==> src/rtl/imem_arbiter_if.sv <==
`default_nettype none
// ============================================================================
// Module      : imem_arbiter_if
// Description : Bundle of the request/response channels and the memory port
//               handled by imem_arbiter.
//               master : requesters + InstructionMem side (environment)
//               slave  : the arbiter itself
//               Signals:
//                 io_fetch_req_*  / io_fetch_resp_*  fetch valid/ready channels
//                 io_dbg_req_*    / io_dbg_resp_*    debug valid/ready channels
//                 io_mem_addr  arbiter -> InstructionMem.io_addr
//                 io_mem_data  InstructionMem.io_data -> arbiter
//                 io_busy      arbiter not idle
// Revision    : 1.0 - initial release
// ============================================================================
interface imem_arbiter_if #(
    parameter int ADDR_W = 10,
    parameter int DATA_W = 32
);
    logic              io_fetch_req_valid;
    logic              io_fetch_req_ready;
    logic [ADDR_W-1:0] io_fetch_req_bits_addr;
    logic              io_fetch_resp_valid;
    logic              io_fetch_resp_ready;
    logic [DATA_W-1:0] io_fetch_resp_bits_data;

    logic              io_dbg_req_valid;
    logic              io_dbg_req_ready;
    logic [ADDR_W-1:0] io_dbg_req_bits_addr;
    logic              io_dbg_resp_valid;
    logic              io_dbg_resp_ready;
    logic [DATA_W-1:0] io_dbg_resp_bits_data;

    logic [ADDR_W-1:0] io_mem_addr;
    logic [DATA_W-1:0] io_mem_data;
    logic              io_busy;

    modport master (
        output io_fetch_req_valid, io_fetch_req_bits_addr, io_fetch_resp_ready,
        output io_dbg_req_valid, io_dbg_req_bits_addr, io_dbg_resp_ready,
        output io_mem_data,
        input  io_fetch_req_ready, io_fetch_resp_valid, io_fetch_resp_bits_data,
        input  io_dbg_req_ready, io_dbg_resp_valid, io_dbg_resp_bits_data,
        input  io_mem_addr, io_busy
    );

    modport slave (
        input  io_fetch_req_valid, io_fetch_req_bits_addr, io_fetch_resp_ready,
        input  io_dbg_req_valid, io_dbg_req_bits_addr, io_dbg_resp_ready,
        input  io_mem_data,
        output io_fetch_req_ready, io_fetch_resp_valid, io_fetch_resp_bits_data,
        output io_dbg_req_ready, io_dbg_resp_valid, io_dbg_resp_bits_data,
        output io_mem_addr, io_busy
    );
endinterface
`default_nettype wire

==> src/rtl/imem_arbiter.sv <==
`default_nettype none
// ============================================================================
// Module      : imem_arbiter
// Description : Read arbiter/sequencer sharing the single combinational-read
//               InstructionMem port between instruction fetch and a debug
//               requester. One transaction in flight; fetch has priority,
//               a bounded-wait counter lets debug through after MAX_WAIT
//               refused cycles.
//               Ports:
//                 clk   rising-edge clock
//                 reset synchronous, active-high
//                 bus   imem_arbiter_if.slave (request/response channels,
//                       memory address/data, busy flag)
// Revision    : 1.0 - initial release
// ============================================================================
module imem_arbiter #(
    parameter int ADDR_W   = 10,
    parameter int DATA_W   = 32,
    parameter int MAX_WAIT = 8
) (
    input  wire logic     clk,
    input  wire logic     reset,
    imem_arbiter_if.slave bus
);

    localparam logic [7:0] c_MAX_WAIT = 8'(MAX_WAIT);

    typedef enum logic [1:0] {
        ST_IDLE  = 2'd0,
        ST_ISSUE = 2'd1,
        ST_RESP  = 2'd2
    } state_t;

    state_t            r_state;
    state_t            w_state_nxt;
    logic [ADDR_W-1:0] r_addr;
    logic              r_owner;      // 0 = fetch, 1 = debug
    logic [DATA_W-1:0] r_data;
    logic [7:0]        r_wait_cnt;

    logic w_resp_done;
    logic w_grant_ok;
    logic w_dbg_prio;
    logic w_grant_dbg;
    logic w_grant_fetch;
    logic w_handshake;

    // Arbitration. A new request is only taken when the port is free:
    // in IDLE, or in the same cycle the current owner drains its response.
    always_comb begin
        w_resp_done   = 1'b0;
        w_grant_ok    = 1'b0;
        w_dbg_prio    = 1'b0;
        w_grant_dbg   = 1'b0;
        w_grant_fetch = 1'b0;
        w_handshake   = 1'b0;

        w_resp_done   = (r_state == ST_RESP) &&
                        (r_owner ? bus.io_dbg_resp_ready : bus.io_fetch_resp_ready);
        w_grant_ok    = (r_state == ST_IDLE) || w_resp_done;
        w_dbg_prio    = (r_wait_cnt >= c_MAX_WAIT);
        w_grant_dbg   = w_grant_ok && bus.io_dbg_req_valid &&
                        (w_dbg_prio || !bus.io_fetch_req_valid);
        w_grant_fetch = w_grant_ok && bus.io_fetch_req_valid &&
                        !(w_dbg_prio && bus.io_dbg_req_valid);
        w_handshake   = w_grant_dbg || w_grant_fetch;
    end

    always_comb begin
        w_state_nxt = r_state;
        case (r_state)
            ST_IDLE:  if (w_handshake) w_state_nxt = ST_ISSUE;
            ST_ISSUE: w_state_nxt = ST_RESP;
            ST_RESP: begin
                if (w_resp_done) begin
                    w_state_nxt = w_handshake ? ST_ISSUE : ST_IDLE;
                end
            end
            default:  w_state_nxt = ST_IDLE;
        endcase
    end

    always_ff @(posedge clk) begin
        if (reset) begin
            r_state    <= ST_IDLE;
            r_addr     <= '0;
            r_owner    <= 1'b0;
            r_data     <= '0;
            r_wait_cnt <= 8'd0;
        end else begin
            r_state <= w_state_nxt;

            if (w_handshake) begin
                r_addr  <= w_grant_dbg ? bus.io_dbg_req_bits_addr
                                       : bus.io_fetch_req_bits_addr;
                r_owner <= w_grant_dbg;
            end

            // Memory read is combinational: data is valid while ISSUE
            // presents the address.
            if (r_state == ST_ISSUE) begin
                r_data <= bus.io_mem_data;
            end

            // Counts every refused debug cycle, including while the port is
            // busy or stalled on backpressure; saturates at 255.
            if (w_grant_dbg) begin
                r_wait_cnt <= 8'd0;
            end else if (bus.io_dbg_req_valid && (r_wait_cnt != 8'hFF)) begin
                r_wait_cnt <= r_wait_cnt + 8'd1;
            end
        end
    end

    assign bus.io_fetch_req_ready      = w_grant_fetch;
    assign bus.io_dbg_req_ready        = w_grant_dbg;
    assign bus.io_fetch_resp_valid     = (r_state == ST_RESP) && !r_owner;
    assign bus.io_dbg_resp_valid       = (r_state == ST_RESP) &&  r_owner;
    assign bus.io_fetch_resp_bits_data = r_data;
    assign bus.io_dbg_resp_bits_data   = r_data;
    assign bus.io_mem_addr             = r_addr;
    assign bus.io_busy                 = (r_state != ST_IDLE);

endmodule
`default_nettype wire

==> src/flat_wrapper.sv <==
// flat-port wrapper written by rule: the top's interface ports become plain ports
module imem_arbiter_flat 
#(
    parameter int ADDR_W   = 10,
    parameter int DATA_W   = 32,
    parameter int MAX_WAIT = 8
)
  (clk, reset, bus_io_fetch_req_valid, bus_io_fetch_req_bits_addr, bus_io_fetch_resp_ready, bus_io_dbg_req_valid, bus_io_dbg_req_bits_addr, bus_io_dbg_resp_ready, bus_io_mem_data, bus_io_fetch_req_ready, bus_io_fetch_resp_valid, bus_io_fetch_resp_bits_data, bus_io_dbg_req_ready, bus_io_dbg_resp_valid, bus_io_dbg_resp_bits_data, bus_io_mem_addr, bus_io_busy);
  imem_arbiter_if #(.ADDR_W(ADDR_W), .DATA_W(DATA_W)) bus_i ();
  input  wire logic clk;
  input  wire logic reset;
  input wire logic [$bits(bus_i.io_fetch_req_valid)-1:0] bus_io_fetch_req_valid;
  input wire logic [$bits(bus_i.io_fetch_req_bits_addr)-1:0] bus_io_fetch_req_bits_addr;
  input wire logic [$bits(bus_i.io_fetch_resp_ready)-1:0] bus_io_fetch_resp_ready;
  input wire logic [$bits(bus_i.io_dbg_req_valid)-1:0] bus_io_dbg_req_valid;
  input wire logic [$bits(bus_i.io_dbg_req_bits_addr)-1:0] bus_io_dbg_req_bits_addr;
  input wire logic [$bits(bus_i.io_dbg_resp_ready)-1:0] bus_io_dbg_resp_ready;
  input wire logic [$bits(bus_i.io_mem_data)-1:0] bus_io_mem_data;
  output wire logic [$bits(bus_i.io_fetch_req_ready)-1:0] bus_io_fetch_req_ready;
  output wire logic [$bits(bus_i.io_fetch_resp_valid)-1:0] bus_io_fetch_resp_valid;
  output wire logic [$bits(bus_i.io_fetch_resp_bits_data)-1:0] bus_io_fetch_resp_bits_data;
  output wire logic [$bits(bus_i.io_dbg_req_ready)-1:0] bus_io_dbg_req_ready;
  output wire logic [$bits(bus_i.io_dbg_resp_valid)-1:0] bus_io_dbg_resp_valid;
  output wire logic [$bits(bus_i.io_dbg_resp_bits_data)-1:0] bus_io_dbg_resp_bits_data;
  output wire logic [$bits(bus_i.io_mem_addr)-1:0] bus_io_mem_addr;
  output wire logic [$bits(bus_i.io_busy)-1:0] bus_io_busy;
  assign bus_i.io_fetch_req_valid = bus_io_fetch_req_valid;
  assign bus_i.io_fetch_req_bits_addr = bus_io_fetch_req_bits_addr;
  assign bus_i.io_fetch_resp_ready = bus_io_fetch_resp_ready;
  assign bus_i.io_dbg_req_valid = bus_io_dbg_req_valid;
  assign bus_i.io_dbg_req_bits_addr = bus_io_dbg_req_bits_addr;
  assign bus_i.io_dbg_resp_ready = bus_io_dbg_resp_ready;
  assign bus_i.io_mem_data = bus_io_mem_data;
  assign bus_io_fetch_req_ready = bus_i.io_fetch_req_ready;
  assign bus_io_fetch_resp_valid = bus_i.io_fetch_resp_valid;
  assign bus_io_fetch_resp_bits_data = bus_i.io_fetch_resp_bits_data;
  assign bus_io_dbg_req_ready = bus_i.io_dbg_req_ready;
  assign bus_io_dbg_resp_valid = bus_i.io_dbg_resp_valid;
  assign bus_io_dbg_resp_bits_data = bus_i.io_dbg_resp_bits_data;
  assign bus_io_mem_addr = bus_i.io_mem_addr;
  assign bus_io_busy = bus_i.io_busy;
  imem_arbiter #(.ADDR_W(ADDR_W), .DATA_W(DATA_W), .MAX_WAIT(MAX_WAIT)) u_core (.clk(clk), .reset(reset), .bus(bus_i));
endmodule
==> config.mk <==
export PLATFORM = ihp-sg13g2
export DESIGN_NAME = imem_arbiter_flat
export DESIGN_NICKNAME = d
export VERILOG_FILES = /design/src/rtl/imem_arbiter_if.sv /design/src/rtl/imem_arbiter.sv /design/src/flat_wrapper.sv
export SDC_FILE = /design/constraint.sdc
export NUM_CORES = 1
export LEC_CHECK = 0
export BUFFER_PORTS_ARGS = -buffer_cell sg13g2_buf_4
export CAP_MARGIN = 0
export CORE_UTILIZATION = 27
export DETAILED_ROUTE_END_ITERATION = 10
export GPL_TIMING_DRIVEN = 0
export PLACE_DENSITY = 0.62
export REMOVE_ABC_BUFFERS = 1
export SYNTH_ARGS = -nofsm -noshare
export SYNTH_HDL_FRONTEND = slang
export SYNTH_SLANG_ARGS = --single-unit
==> constraint.sdc <==
create_clock -name clk -period 2.3 [get_ports clk]
set_input_delay 0.23 -clock clk [delete_from_list [all_inputs] [get_ports clk]]
set_output_delay 0.23 -clock clk [all_outputs]
set_load 0.01 [all_outputs]
**Word-level counts from Yosys, hierarchy flattened**

Index checks and enable logic that the tools add are counted.

- Register bits: 53
- Bits of input ports: 58

- $add $sub $neg: 1
- Magnitude comparators: 1
- Equal/unequal tests: 5
- Mux-type cells: 6
- Reductions and logical operators: 19

Operator list:

| kind | number |
|---|---|
| $mux W10 | 1 |
| $logic_and A1 B1 Y1 | 9 |
| $add A8 B1 Y8 const B | 1 |
| $ge A8 B4 Y1 const B | 1 |
| $ne A8 B8 Y1 const B | 1 |
| $pmux W2 S3 | 1 |
| $mux W2 | 2 |
| $ne A2 B1 Y1 const B | 2 |
| $logic_not A1 Y1 | 3 |
| $logic_or A1 B1 Y1 | 3 |
| $eq A2 B1 Y1 const B | 1 |
| $eq A2 B2 Y1 const B | 1 |
| $logic_not A2 Y1 | 1 |
| $mux W1 | 2 |
| $reduce_and A2 Y1 | 1 |
| $reduce_bool A2 Y1 | 1 |
| $reduce_or A2 Y1 | 1 |

**Logic depth before layout (Yosys ltp)**

Gate-level depths: netlist of the first run.

- Word-level depth: 9
- Depth in mapped cells: 6
- Gate-level depth less buffers: 5

**Least setup slack after synthesis of the first run**

Ideal clock, no wire load.

- Path type: register -> register
- Start: reg u_core.r_owner
- End: reg u_core.r_addr[2], in the netlist u_core.bus.io_mem_addr[2]
- Arrival time: 0.975 ns
- Required time: 2.181 ns
- Setup slack: 1.206 ns
- Stages on the path, launching flop included: 7
- Buffers on the path: 1
- Period minus slack after synthesis: 1.094 ns
- Path through: dfrbpq_1 > mux2_1 > o21ai_1 > nor3_2 > buf_8 > mux2_1 > a21o_1

- Word-level cells in the longest chain between the ends: 6
- Elaborated cells between the ends (all ways): 9
- Those cells by class: mux (2); reduce/logical (7)

RTL lines:

| element | line | RTL |
|---|---|---|
| start, declared | imem_arbiter.sv:37 | `logic r_owner;` |
| start signal, assigned | imem_arbiter.sv:96 | `r_owner <= w_grant_dbg;` |
| $mux W1 * | imem_arbiter.sv:59 | `(r_owner ? bus.io_dbg_resp_ready : bus.io_fetch_resp_ready);` |
| $logic_and A1 B1 Y1 * | imem_arbiter.sv:58 | `w_resp_done = (r_state == ST_RESP) &&` |
| $logic_or A1 B1 Y1 * | imem_arbiter.sv:60 | `w_grant_ok = (r_state == ST_IDLE) \|\| w_resp_done;` |
| $logic_and A1 B1 Y1 * (2 in series) | imem_arbiter.sv:62 | `w_grant_dbg = w_grant_ok && bus.io_dbg_req_valid &&` |
| named net bus_io_dbg_req_ready | flat_wrapper.sv:22 | `output wire logic [$bits(bus_i.io_dbg_req_ready)-1:0] bus_io_dbg_req_ready;` |
| $mux W10 / $logic_or A1 B1 Y1 (equally long branches) | imem_arbiter.sv:94, imem_arbiter.sv:66 |  |
| end signal, assigned | imem_arbiter.sv:94 | `r_addr <= w_grant_dbg ? bus.io_dbg_req_bits_addr` |
| end, declared | imem_arbiter.sv:36 | `logic [ADDR_W-1:0] r_addr;` |

The timed path passes the listed nets; every way through them passes the cells marked *.
A chain may end at the register's enable or synchronous reset.

**Final worst setup path of the first run**

- Start: reg u_core.r_owner
- End: out bus_io_dbg_req_ready

- Word-level cells in the longest chain between the ends: 5

RTL lines:

| element | line |
|---|---|
| $mux W1 | imem_arbiter.sv:59 |
| $logic_and A1 B1 Y1 | imem_arbiter.sv:58 |
| $logic_or A1 B1 Y1 | imem_arbiter.sv:60 |
| $logic_and A1 B1 Y1 (2 in series) | imem_arbiter.sv:62 |
| end, declared | flat_wrapper.sv:22 |

No other way between the ends.

==> impl_metrics.csv, run 1 <==
group,metric,value,unit
outcome,run_status,"finished, final reports clean",
global_routing,global_route.usage.total,0.0577,
synth,synth-seq-cells,53,
synth,unique_cell_type_count_in_the_yosys_netlist,25,
cts,clock_sink_count,53,
synth,synth_area_leader,"dfrbpq_1",
layout,final_core_utilization,0.414,
global_routing,grt_overflow,0,
worst_setup_path,cp_top_family,"buffers and inverters",
floorplanning,die-area,27900,um^2
cts,clk_pin_slew_worst_paths,0.05,ns
floorplanning,rows,34,
sta,finalCritPeriodShare,0.605,
global_routing,largest_net_degree_at_the_start_of_global_routing,9,
synth,seq_area_frac_synth,0.553,
worst_setup_path,timing.critical_path.cells,"mux2_1, o21ai_1, nor3_2, buf_1, buf_4",
sta,rsz0062_at_grt,"no",
layout,drive_above_1_share,0.315,
cts,clock_tree_from_tritoncts,"done",
floorplanning,core_area,16900,um^2
place,finalWeightedCongestion,0.575,
synth,yosys_warnings,1,
sta,achievable-frequency,0.718,GHz
synth,netlist_top_cells_area,"dfrbpq_1 (55%), nand2_1 (11%), a21oi_1 (7.3%)",
detailed_routing,vias_per_cell,4.90,
worst_setup_path,setup.worst_path.end_class,"primary output",
cts,post_cts.resized_instances,0,
worst_setup_path,timing.reg2reg.setup_slack,0.95,ns
synth,synth-xor-area-share,0.00309,
detailed_routing,vias,2305,
global_routing,initial_antenna_violation_count,0,
job,maxCapViolCount,0,
cts,clk_latency,0.23,ns
synth,synth.avg_cell_area,15.9,um^2
power_and_ir_drop,power_density,286,nW/um^2
sta,relSlewSlack,0.872,
cts,clock_tree.root_cell,"buf_4",
layout,syn2layout_area_growth,48.9,%
global_routing,global_route_wire_length_before_repair,18100,um
detailed_routing,drt_pass1_iterations,4,
worst_setup_path,crit_path_buffers_inverters,2,
power_and_ir_drop,maximum_resistive_drop_on_vdd,0.00322,V
place,placement.io_buffers,136,
worst_setup_path,critical-path-max-stage-delay,0.23,ns
floorplanning,well_tap_count,0,
place,dp_hpwl,9720,um
synth,netlist.area_leader.share,0.553,
layout,final_nets,527,
worst_setup_path,critical_path.slowest_cell,"dfrbpq_1",
worst_setup_path,criticalPathCategory,"reg2out",
synth,synth-compound-area-share,0.117,
synth,netlist_area_before_placement,4700,um^2
sta,tightestPinTransition,0.320,ns
sta,final-max-slew-violation-count,0,
sta,fanout_violations,0,
cts,cts.htree.levels,3,
cts,cts-root-to-sink-buffers,2,
sta,layout_min_cycle_time,1.39,ns
synth,gate_count_post_synth,295,
hold_path,min_path_type,"in2reg",
power_and_ir_drop,power.static_leakage,0.663,uW
detailed_routing,routedWlPerCell,24.7,um
sta,report.final.setup_viol,0,
detailed_routing,drt_drc_violations_left,0,
floorplanning,design.portCount,137,
worst_setup_path,critPathMaxFanout,5,
cts,postCtsHoldBufs,0,
detailed_routing,routed_wirelength,11600,um
cts,postCtsSetupBuffers,0,
synth,synth_mux_area_frac,0.0425,
sta,setup_total_neg_slack,0,ns
detailed_routing,drt.antenna.violating_nets,0,
synth,synth_comb_area_leader,"simple AND/OR/NAND/NOR gates",
worst_setup_path,worstPathRequired,2.07,ns
floorplanning,chipWidth,167,um
sta,finClkSkew,0.00332,ns
sta,final_hold_viol_count,0,
floorplanning,die_h,167,um
worst_setup_path,crit_path_start_kind,"flop",
synth,simple_gate_portion_of_the_synthesized_area,0.187,
global_routing,grt_pass1_vias,2520,
floorplanning,starting_density,0.278,
synth,synth_flop_cell,"dfrbpq_1",
layout,antenna_cells_inserted,0,
cts,tritoncts.num_buffers,9,
detailed_routing,drt_first_iter_violations,54,
worst_setup_path,arrival,1.16,ns
[sequential cells by signal, indices dropped and copies added, names as in the netlist]
register                          flops
u_core.bus.io_mem_addr               10
u_core.r_state                        2
u_core.bus.io_dbg_resp_bits_data     32
u_core.r_owner                        1
u_core.r_wait_cnt                     8
[cell type report]
| type | count | area, um^2 |
|---|---|---|
| Sequential cell | 53 | 2600 |
| Inverter | 16 | 99.8 |
| Tie cell | 53 | 385 |
| Timing Repair Buffer | 157 | 2130 |
| Multi-Input combinational cell | 179 | 1640 |
| Clock inverter | 3 | 16.3 |
| Clock buffer | 9 | 131 |
| Fill cell | 1068 | 9910 |
[synthesized netlist by cell type (4+ instances only)]
| library cell | n |
|---|---|
| o21ai_1 | 7 |
| nor3_1 | 7 |
| a21oi_1 | 38 |
| a21o_1 | 11 |
| nand3_1 | 4 |
| dfrbpq_1 | 53 |
| nand2_1 | 70 |
| mux2_1 | 11 |
| buf_1 | 44 |
| nor2_1 | 17 |
| inv_1 | 15 |
[per-layer routing]
layer / wire, um / share of wire / track usage
Metal2: 5750 / 0.50 / 0.131
Metal3: 5830 / 0.50 / 0.102
Metal4: 13 / 0.0011 / 0
Metal5: 0 / 0 / 0
[worst register-to-register path, delay by kind of cell, from the launching register on]
family,cells,stage delay [ns]
buffers and inverters,1,0.19
flip-flops,1,0.23
multiplexers,1,0.19
AND/OR/NAND/NOR,3,0.43
AO/OA/AOI/OAI,1,0.17
[through the flow]
stage / worst slack, ns / total power (uW) / cell area (um^2) / hold WS, ns / std cells
floorplan: 1.05 / 1460 / 4720 / 0.275 / 301
detailed placement: 0.917 / 1670 / 6850 / 0.295 / 458
global placement: 0.456 / 1660 / 6700 / 0.293 / 437
finish: 0.908 / 2000 / 7000 / 0.165 / 470
CTS: 0.865 / 2030 / 7000 / 0.147 / 470
global route: 0.776 / 2090 / 7000 / 0.132 / 470
[layout by cell type, fill, tap and decap left out]
cell type,synthesis,routed
nand3_1,4,4
nor2_1,17,17
and3_1,1,1
and2_1,2,2
dfrbpq_1,53,53
tiehi,1,53
inv_1,15,18
a21o_1,11,11
or2_1,2,2
and4_1,2,2
nor3_1,7,7
o21ai_1,7,7
nand2_1,70,70
and3_2,1,1
nand4_1,1,1
xor2_1,1,1
nor3_2,1,1
inv_8,1,1
buf_1,44,21
buf_4,0,145
or3_1,1,1
a21oi_1,38,38
nand2b_1,2,2
mux2_1,11,11
[worst paths after layout]
path	end	cells after the start	startpoint
setup / recovery	bus_io_dbg_req_ready	5	u_core.r_owner
hold / removal	u_core.bus.io_dbg_resp_bits_data[16]	3	bus_io_mem_data[16]
setup reg to reg	u_core.r_wait_cnt[6]	6	u_core.r_owner
hold reg to reg	u_core.r_wait_cnt[4]	2	u_core.r_wait_cnt[4]
[power by group]
part | total [uW] | switching, uW | internal [uW]
Sequential | 1340 | 29.1 | 1310
Clock | 355 | 206 | 149
Combinational | 306 | 133 | 173
[logic make-up after synthesis]
logic type | count (synthesis)
AND/OR/NAND/NOR | 111
buffers and inverters | 62
AO/OA/AOI/OAI | 56
flip-flops | 53
multiplexers | 11
XOR/XNOR | 1
other | 1
Note: power is estimated with default switching activity, not from simulation.
==> run 2, diff against run 1 <==
--- a/config.mk
+++ b/config.mk
@@ -5,12 +5,13 @@
 export SDC_FILE = /design/constraint.sdc
 export NUM_CORES = 1
 export LEC_CHECK = 0
+export ABC_AREA = 1
 export BUFFER_PORTS_ARGS = -buffer_cell sg13g2_buf_4
 export CAP_MARGIN = 0
 export CORE_UTILIZATION = 27
 export DETAILED_ROUTE_END_ITERATION = 10
 export GPL_TIMING_DRIVEN = 0
-export PLACE_DENSITY = 0.62
+export PLACE_DENSITY = 0.63
 export REMOVE_ABC_BUFFERS = 1
 export SYNTH_ARGS = -nofsm -noshare
 export SYNTH_HDL_FRONTEND = slang
==> constraint.sdc (replaced) <==
create_clock -name clk -period 1.2 [get_ports clk]
set_input_delay 0.12 -clock clk [delete_from_list [all_inputs] [get_ports clk]]
set_output_delay 0.12 -clock clk [all_outputs]
set_load 0.01 [all_outputs]
==> run 2 against run 1 <==
Sequential power up 100%. Synthesized cell count increased by 12%. Cell count is 14% higher. Register-to-register slack worse by 0.92 ns. Largest cell class unchanged.
==> impl_metrics.csv, run 2 <==
group,metric,value,unit
synth,netlist_top_cells_area,"dfrbpq_1 (54%), a21oi_1 (9.4%), o21ai_1 (7.1%)",
cts,clk_latency,0.23,ns
cts,cts-root-to-sink-buffers,2,
layout,syn2layout_area_growth,58.2,%
global_routing,global_route_wire_length_before_repair,18500,um
worst_setup_path,worstPathRequired,1.31,ns
power_and_ir_drop,power.static_leakage,0.677,uW
layout,layout.cells.most_common_list,"buf_4 (148), inv_1 (55), tiehi (53)",
synth,synth-seq-cells,53,
sta,layout_min_cycle_time,1.17,ns
worst_setup_path,worst_r2r_endpoint,"u_core.bus.io_mem_addr[9]",
detailed_routing,drt_pass1_iterations,4,
floorplanning,rows,35,
synth,yosys_warnings,1,
cts,clock_sink_count,53,
synth,synth_flop_cell,"dfrbpq_1",
global_routing,global_route.usage.total,0.0587,
sta,achievable-frequency,0.856,GHz
floorplanning,core_area,17700,um^2
worst_setup_path,criticalPathCategory,"reg2reg",
worst_setup_path,critPathMaxFanout,3,
synth,gate_count_post_synth,331,
detailed_routing,drt_drc_violations_left,0,
place,placement.io_buffers,136,
place,place_inst,496,
synth,seq_area_frac_synth,0.537,
job,maxCapViolCount,0,
synth,netlist.area_leader.share,0.537,
layout,fin_cells,535,
hold_path,min_path_type,"in2reg",
detailed_routing,drt_first_iter_violations,88,
hold_path,timing.hold.worst.start,"bus_io_mem_data[13]",
cts,clk_pin_slew_worst_paths,0.05,ns
synth,most_repeated_cell_in_the_gate_level_netlist_after_synthesis,"inv_1",
worst_setup_path,setup.worst_path.end_class,"flop",
layout,largest_register_ff_count,32,
sta,final_hold_viol_count,0,
cts,clock_tree.root_cell,"buf_4",
outcome,run_status,"finished, final reports clean",
synth,netlist_area_before_placement,4830,um^2
floorplanning,starting_density,0.274,
place,dp_hpwl,9980,um
layout,final_nets,592,
global_routing,initial_antenna_violation_count,0,
worst_setup_path,timing.reg2reg.setup_slack,0.03,ns
power_and_ir_drop,power_density,572,nW/um^2
global_routing,grt_pass1_vias,2595,
hold_path,hold_end,"u_core.bus.io_dbg_resp_bits_data[13]",
sta,finClkSkew,0.00431,ns
global_routing,largest_net_degree_at_the_start_of_global_routing,9,
power_and_ir_drop,maximum_resistive_drop_on_vdd,0.00942,V
detailed_routing,routedWlPerCell,22.9,um
layout,stdcell_area,7640,um^2
sta,finalCritPeriodShare,0.973,
detailed_routing,routed_wirelength,12200,um
power_and_ir_drop,total_power,4370,uW
sta,rsz0062_at_grt,"yes",
synth,synth.avg_cell_area,14.6,um^2
cts,tritoncts.num_buffers,9,
sta,tightestPinTransition,0.189,ns
layout,final_core_utilization,0.433,
global_routing,grt_overflow,0,
layout,most_common_cell_after_layout_fill_and_taps_aside,"buf_4",
worst_setup_path,cpMostUsedCell,"nand2_2",
floorplanning,design.portCount,137,
synth,synth_area_leader,"dfrbpq_1",
sta,relSlewSlack,0.925,
place,placedInstanceArea,7000,um^2
layout,antenna_cells_inserted,0,
synth,yosys-top-cells-count,"inv_1 (55), dfrbpq_1 (53), a21oi_1 (50)",
layout,drive_above_1_share,0.366,
worst_setup_path,worst_r2r_startpoint,"u_core.r_state[1]",
place,finalWeightedCongestion,0.547,
floorplanning,die_h,169,um
worst_setup_path,critical_path.slowest_cell,"dfrbpq_2",
sta,report.final.setup_viol,0,
worst_setup_path,crit_path_start_kind,"flop",
synth,unique_cell_type_count_in_the_yosys_netlist,24,
detailed_routing,vias,2510,
sta,fanout_violations,0,
detailed_routing,vias_per_cell,4.69,
floorplanning,well_tap_count,0,
worst_setup_path,timing.critical_path.cells,"inv_4, nor3_2, nand2_2, buf_1, nand2_2, nor2b_2, a21oi_2, buf_2, buf_8, nand3_1, a21oi_1",
sta,final-max-slew-violation-count,0,
worst_setup_path,critical-path-max-stage-delay,0.21,ns
cts,clock_tree_from_tritoncts,"done",
worst_setup_path,worstRegToRegCells,11,
floorplanning,die-area,28500,um^2
floorplanning,chipWidth,169,um
detailed_routing,drt.antenna.violating_nets,0,
worst_setup_path,arrival,1.28,ns
hold_path,cell_depth_of_the_worst_hold_path,3,
cts,cts.htree.levels,3,
==> run 2: changes by cell type after synthesis, moves of 8 or more <==
cell,delta
mux2_1,-11
nand3_1,+21
nand2_1,-49
inv_1,+40
nor2_1,-9
nand2b_1,+8
a21o_1,-11
o21ai_1,+31
a21oi_1,+12
==> run 2: cells by family (layout without fill, tap and decap cells) <==
group	count (synthesis)	count (layout)	share of synthesized area
buffers and inverters	106	258	0.143
AO/OA/AOI/OAI	89	89	0.168
AND/OR/NAND/NOR	81	81	0.147
flip-flops	53	53	0.537
other	1	53	0.00150
XOR/XNOR	1	1	0.00300
==> run 2: stage by stage <==
step | hold WS (ns) | setup TNS, ns | setup slack, ns
after floorplan | 0.173 | -23.77 | -0.718
after global placement | 0.273 | -46.44 | -1.29
after detailed placement | 0.282 | -7.90 | -0.411
after CTS | 0.0235 | -0.0654 | -0.0374
after global routing | 0.00876 | -0.781 | -0.0812
final | 0.0423 | 0 | 0.0322
==> run 2: worst max-delay path: cells and delay by family (launching register included) <==
family,cells,cell delay [ns]
compound gates,2,0.18
buf+inv,4,0.31
flops,1,0.21
simple gates,5,0.36
==> run 2: how the worst max path moves through the flow <==
| stage | startpoint | endpoint | slack, ns | cells after the start |
|---|---|---|---|---|
| floorplan | u_core.r_state[0] | u_core.bus.io_dbg_resp_bits_data[0] | -0.72 | 3 |
| global placement | u_core.r_state[0] | u_core.bus.io_dbg_resp_bits_data[20] | -1.29 | 3 |
| detailed placement | u_core.r_state[0] | u_core.bus.io_dbg_resp_bits_data[12] | -0.41 | 9 |
| CTS | u_core.r_state[1] | u_core.r_state[1] | -0.04 | 15 |
| global route | u_core.r_state[1] | u_core.bus.io_mem_addr[1] | -0.08 | 11 |
| finish | u_core.r_state[1] | u_core.bus.io_mem_addr[9] | 0.03 | 11 |
==> run 2: layer usage <==
metal	up-vias	global-route usage	routed length, um
Metal4	0	0	94
Metal1	1423	-	-
Metal5	-	0	0
Metal3	14	0.0812	4700
Metal2	1073	0.163	7440
==> run 2: cell type report <==
cell class / count / area, um^2
Multi-Input combinational cell: 171 / 1590
Tie cell: 53 / 385
Sequential cell: 53 / 2600
Inverter: 58 / 352
Fill cell: 1111 / 10000
Clock inverter: 3 / 16.3
Timing Repair Buffer: 188 / 2570
Clock buffer: 9 / 131
==> run 2: repair_timing <==
item | CTS | global route
setup buffers | 25 | 13
pin swaps | 5 | 16
endpoints found under the setup margin | 36 | 32
hold buffers | 0 | 0
gates resized for setup | 39 | 24
hold endpoints to repair | 0 | 0
==> run 2: power by group <==
group	internal (uW)	switching, uW
clock network	285	388
logic	575	420
registers	2610	93.4
total	3470	902
==> run 3, diff against run 2 <==
--- a/config.mk
+++ b/config.mk
@@ -11,6 +11,7 @@
 export CORE_UTILIZATION = 27
 export DETAILED_ROUTE_END_ITERATION = 10
 export GPL_TIMING_DRIVEN = 0
+export MAX_ROUTING_LAYER = Metal4
 export PLACE_DENSITY = 0.63
 export REMOVE_ABC_BUFFERS = 1
 export SYNTH_ARGS = -nofsm -noshare
==> run 3 against run 2 <==
Sequential cell count unchanged. Clock skew increased by 0.00070 ns. Setup slack got worse by 0.011 ns. Die area unchanged. Maximum frequency decreased by 0.93%. Routed wire length increased by 0.38%. Critical endpoint is now u_core.bus.io_mem_addr[0].
==> impl_metrics.csv, run 3 (synthesis results as in run 2) <==
group,metric,value,unit
outcome,run_status,"finished, final reports clean",
power_and_ir_drop,internal_power,3470,uW
power_and_ir_drop,combPwrFrac,0.230,
floorplanning,starting_density,0.274,
sta,relSlewSlack,0.924,
place,finalWeightedCongestion,0.683,
floorplanning,rows,35,
detailed_routing,routedWlPerCell,22.8,um
detailed_routing,drt_pass1_iterations,4,
layout,syn2layout_area_growth,59.3,%
sta,rsz0062_at_grt,"yes",
layout,drive_above_1_share,0.375,
layout,final_core_utilization,0.436,
sta,finalCritPeriodShare,0.982,
sta,tightestPinTransition,0.189,ns
sta,final_hold_viol_count,0,
job,maxCapViolCount,0,
detailed_routing,drt_first_iter_violations,77,
cts,clock_sink_count,53,
power_and_ir_drop,switchingPower,905,uW
floorplanning,die_h,169,um
power_and_ir_drop,maximum_resistive_drop_on_vdd,0.00939,V
floorplanning,design.portCount,137,
sta,fanout_violations,0,
power_and_ir_drop,power_density,569,nW/um^2
place,dp_hpwl,9980,um
floorplanning,core_area,17700,um^2
worst_setup_path,crit_path_start_kind,"flop",
layout,nFillCells,1110,
worst_setup_path,criticalPathCategory,"reg2reg",
sta,final-max-slew-violation-count,0,
cts,clock_tree_from_tritoncts,"done",
layout,final_nets,596,
layout,final-seq-area,2610,um^2
place,placement.io_buffers,136,
hold_path,min_path_type,"in2reg",
power_and_ir_drop,sequential_share_of_power,0.617,
detailed_routing,vias_per_cell,4.65,
layout,fin_cells,539,
cts,cts.htree.levels,3,
detailed_routing,routed_wirelength,12300,um
sta,layout_min_cycle_time,1.18,ns
place,place_inst,496,
floorplanning,chipWidth,169,um
global_routing,grt_overflow,0,
detailed_routing,vias,2504,
detailed_routing,drt.antenna.violating_nets,0,
global_routing,largest_net_degree_at_the_start_of_global_routing,9,
cts,cts-root-to-sink-buffers,2,
worst_setup_path,critPathMaxFanout,8,
layout,stdcell_area,7700,um^2
worst_setup_path,worstPathRequired,1.31,ns
cts,clock_tree.root_cell,"buf_4",
place,placedInstanceArea,7000,um^2
power_and_ir_drop,share_clk_of_total_power,0.154,
floorplanning,die-area,28500,um^2
layout,layout.cells.most_common_list,"buf_4 (149), inv_1 (54), tiehi (53)",
layout,antenna_cells_inserted,0,
layout,multi_input_area,1600,um^2
cts,postCtsHoldBufs,0,
cts,tritoncts.num_buffers,9,
global_routing,initial_antenna_violation_count,0,
cts,clk_latency,0.23,ns
power_and_ir_drop,p_sw_frac,0.207,
worst_setup_path,arrival,1.29,ns
detailed_routing,drt_drc_violations_left,0,
cts,clk_pin_slew_worst_paths,0.05,ns
floorplanning,well_tap_count,0,
power_and_ir_drop,power.static_leakage,0.675,uW
sta,report.final.setup_viol,0,
global_routing,grt_pass1_vias,2630,
global_routing,global_route_wire_length_before_repair,18600,um
global_routing,global_route.usage.total,0.0813,
layout,most_common_cell_after_layout_fill_and_taps_aside,"buf_4",
sta,achievable-frequency,0.848,GHz
layout,largest_register_ff_count,32,
worst_setup_path,setup.worst_path.end_class,"flop",
sta,finClkSkew,0.00501,ns
## run 3: changes by cell type in the layout (fill, tap and decap cells not counted), sizes merged
| cell | previous run | this run |
|---|---|---|
| buf | 197 | 201 |
## run 3: area by class of cell
type                    count  share of cell area
repair buffers            192               0.338
clock buffers               9              0.0170
tie cells                  53              0.0500
flip-flops and latches     53               0.338
inverters                  58              0.0460
clock inverters             3             0.00212
multi-input cells         171               0.208
## run 3: metrics by stage
stage / total power, uW / TNS [ns] / worst slack (ns) / hold slack, ns
2_1_floorplan: 3010 / -23.77 / -0.718 / 0.173
3_3_place_gp: 3540 / -46.44 / -1.29 / 0.273
3_5_place_dp: 3590 / -7.90 / -0.411 / 0.282
4_1_cts: 4360 / -0.0654 / -0.0374 / 0.0235
5_1_grt: 4590 / -0.655 / -0.0810 / 0.0114
6_report: 4380 / 0 / 0.0212 / 0.0444
## run 3: worst paths after layout
path,cells after the start,from,slack [ns],endpoint
worst max-delay path,11,u_core.r_state[1],0.02,u_core.bus.io_mem_addr[0]
worst min-delay path,3,bus_io_mem_data[13],0.04,u_core.bus.io_dbg_resp_bits_data[13]
worst max register to register,11,u_core.r_state[1],0.02,u_core.bus.io_mem_addr[0]
worst min register to register,2,u_core.r_wait_cnt[2],0.29,u_core.r_wait_cnt[2]
## run 3: worst max-delay path: stages, from the launching register on
cell      delay [ns]
dfrbpq_2        0.20
inv_4           0.04
nor3_2          0.13
nand2_2         0.08
buf_1           0.09
nand2_2         0.03
nor2b_2         0.04
a21oi_2         0.10
buf_8           0.11
buf_1           0.08
nand3_1         0.08
a21oi_1         0.07
## run 3: power groups by stage
| stage | Clock (uW) | Combinational, uW | Sequential, uW |
|---|---|---|---|
| 4_1_cts | 723 | 944 | 2700 |
| 5_1_grt | 786 | 1100 | 2710 |
| 3_3_place_gp | 0 | 818 | 2720 |
| 6_report | 672 | 1000 | 2700 |
| 2_1_floorplan | 0 | 244 | 2760 |
| 3_5_place_dp | 0 | 861 | 2730 |
## run 3: timing repair
| action | 4_1_cts | 5_1_grt |
|---|---|---|
| cloned | 0 | 0 |
| resized for setup | 39 | 31 |
| pin swaps | 5 | 19 |
| endpoints found under the setup margin | 36 | 32 |
| setup buffers | 25 | 17 |
## run 3: layer usage
layer / vias to the layer above / GRT usage / wire length [um]
Metal1: 1432 / - / -
Metal2: 1057 / 0.162 / 7590
Metal3: 15 / 0.0814 / 4660
Metal4: 0 / 0 / 30
Metal5: - / - / 0
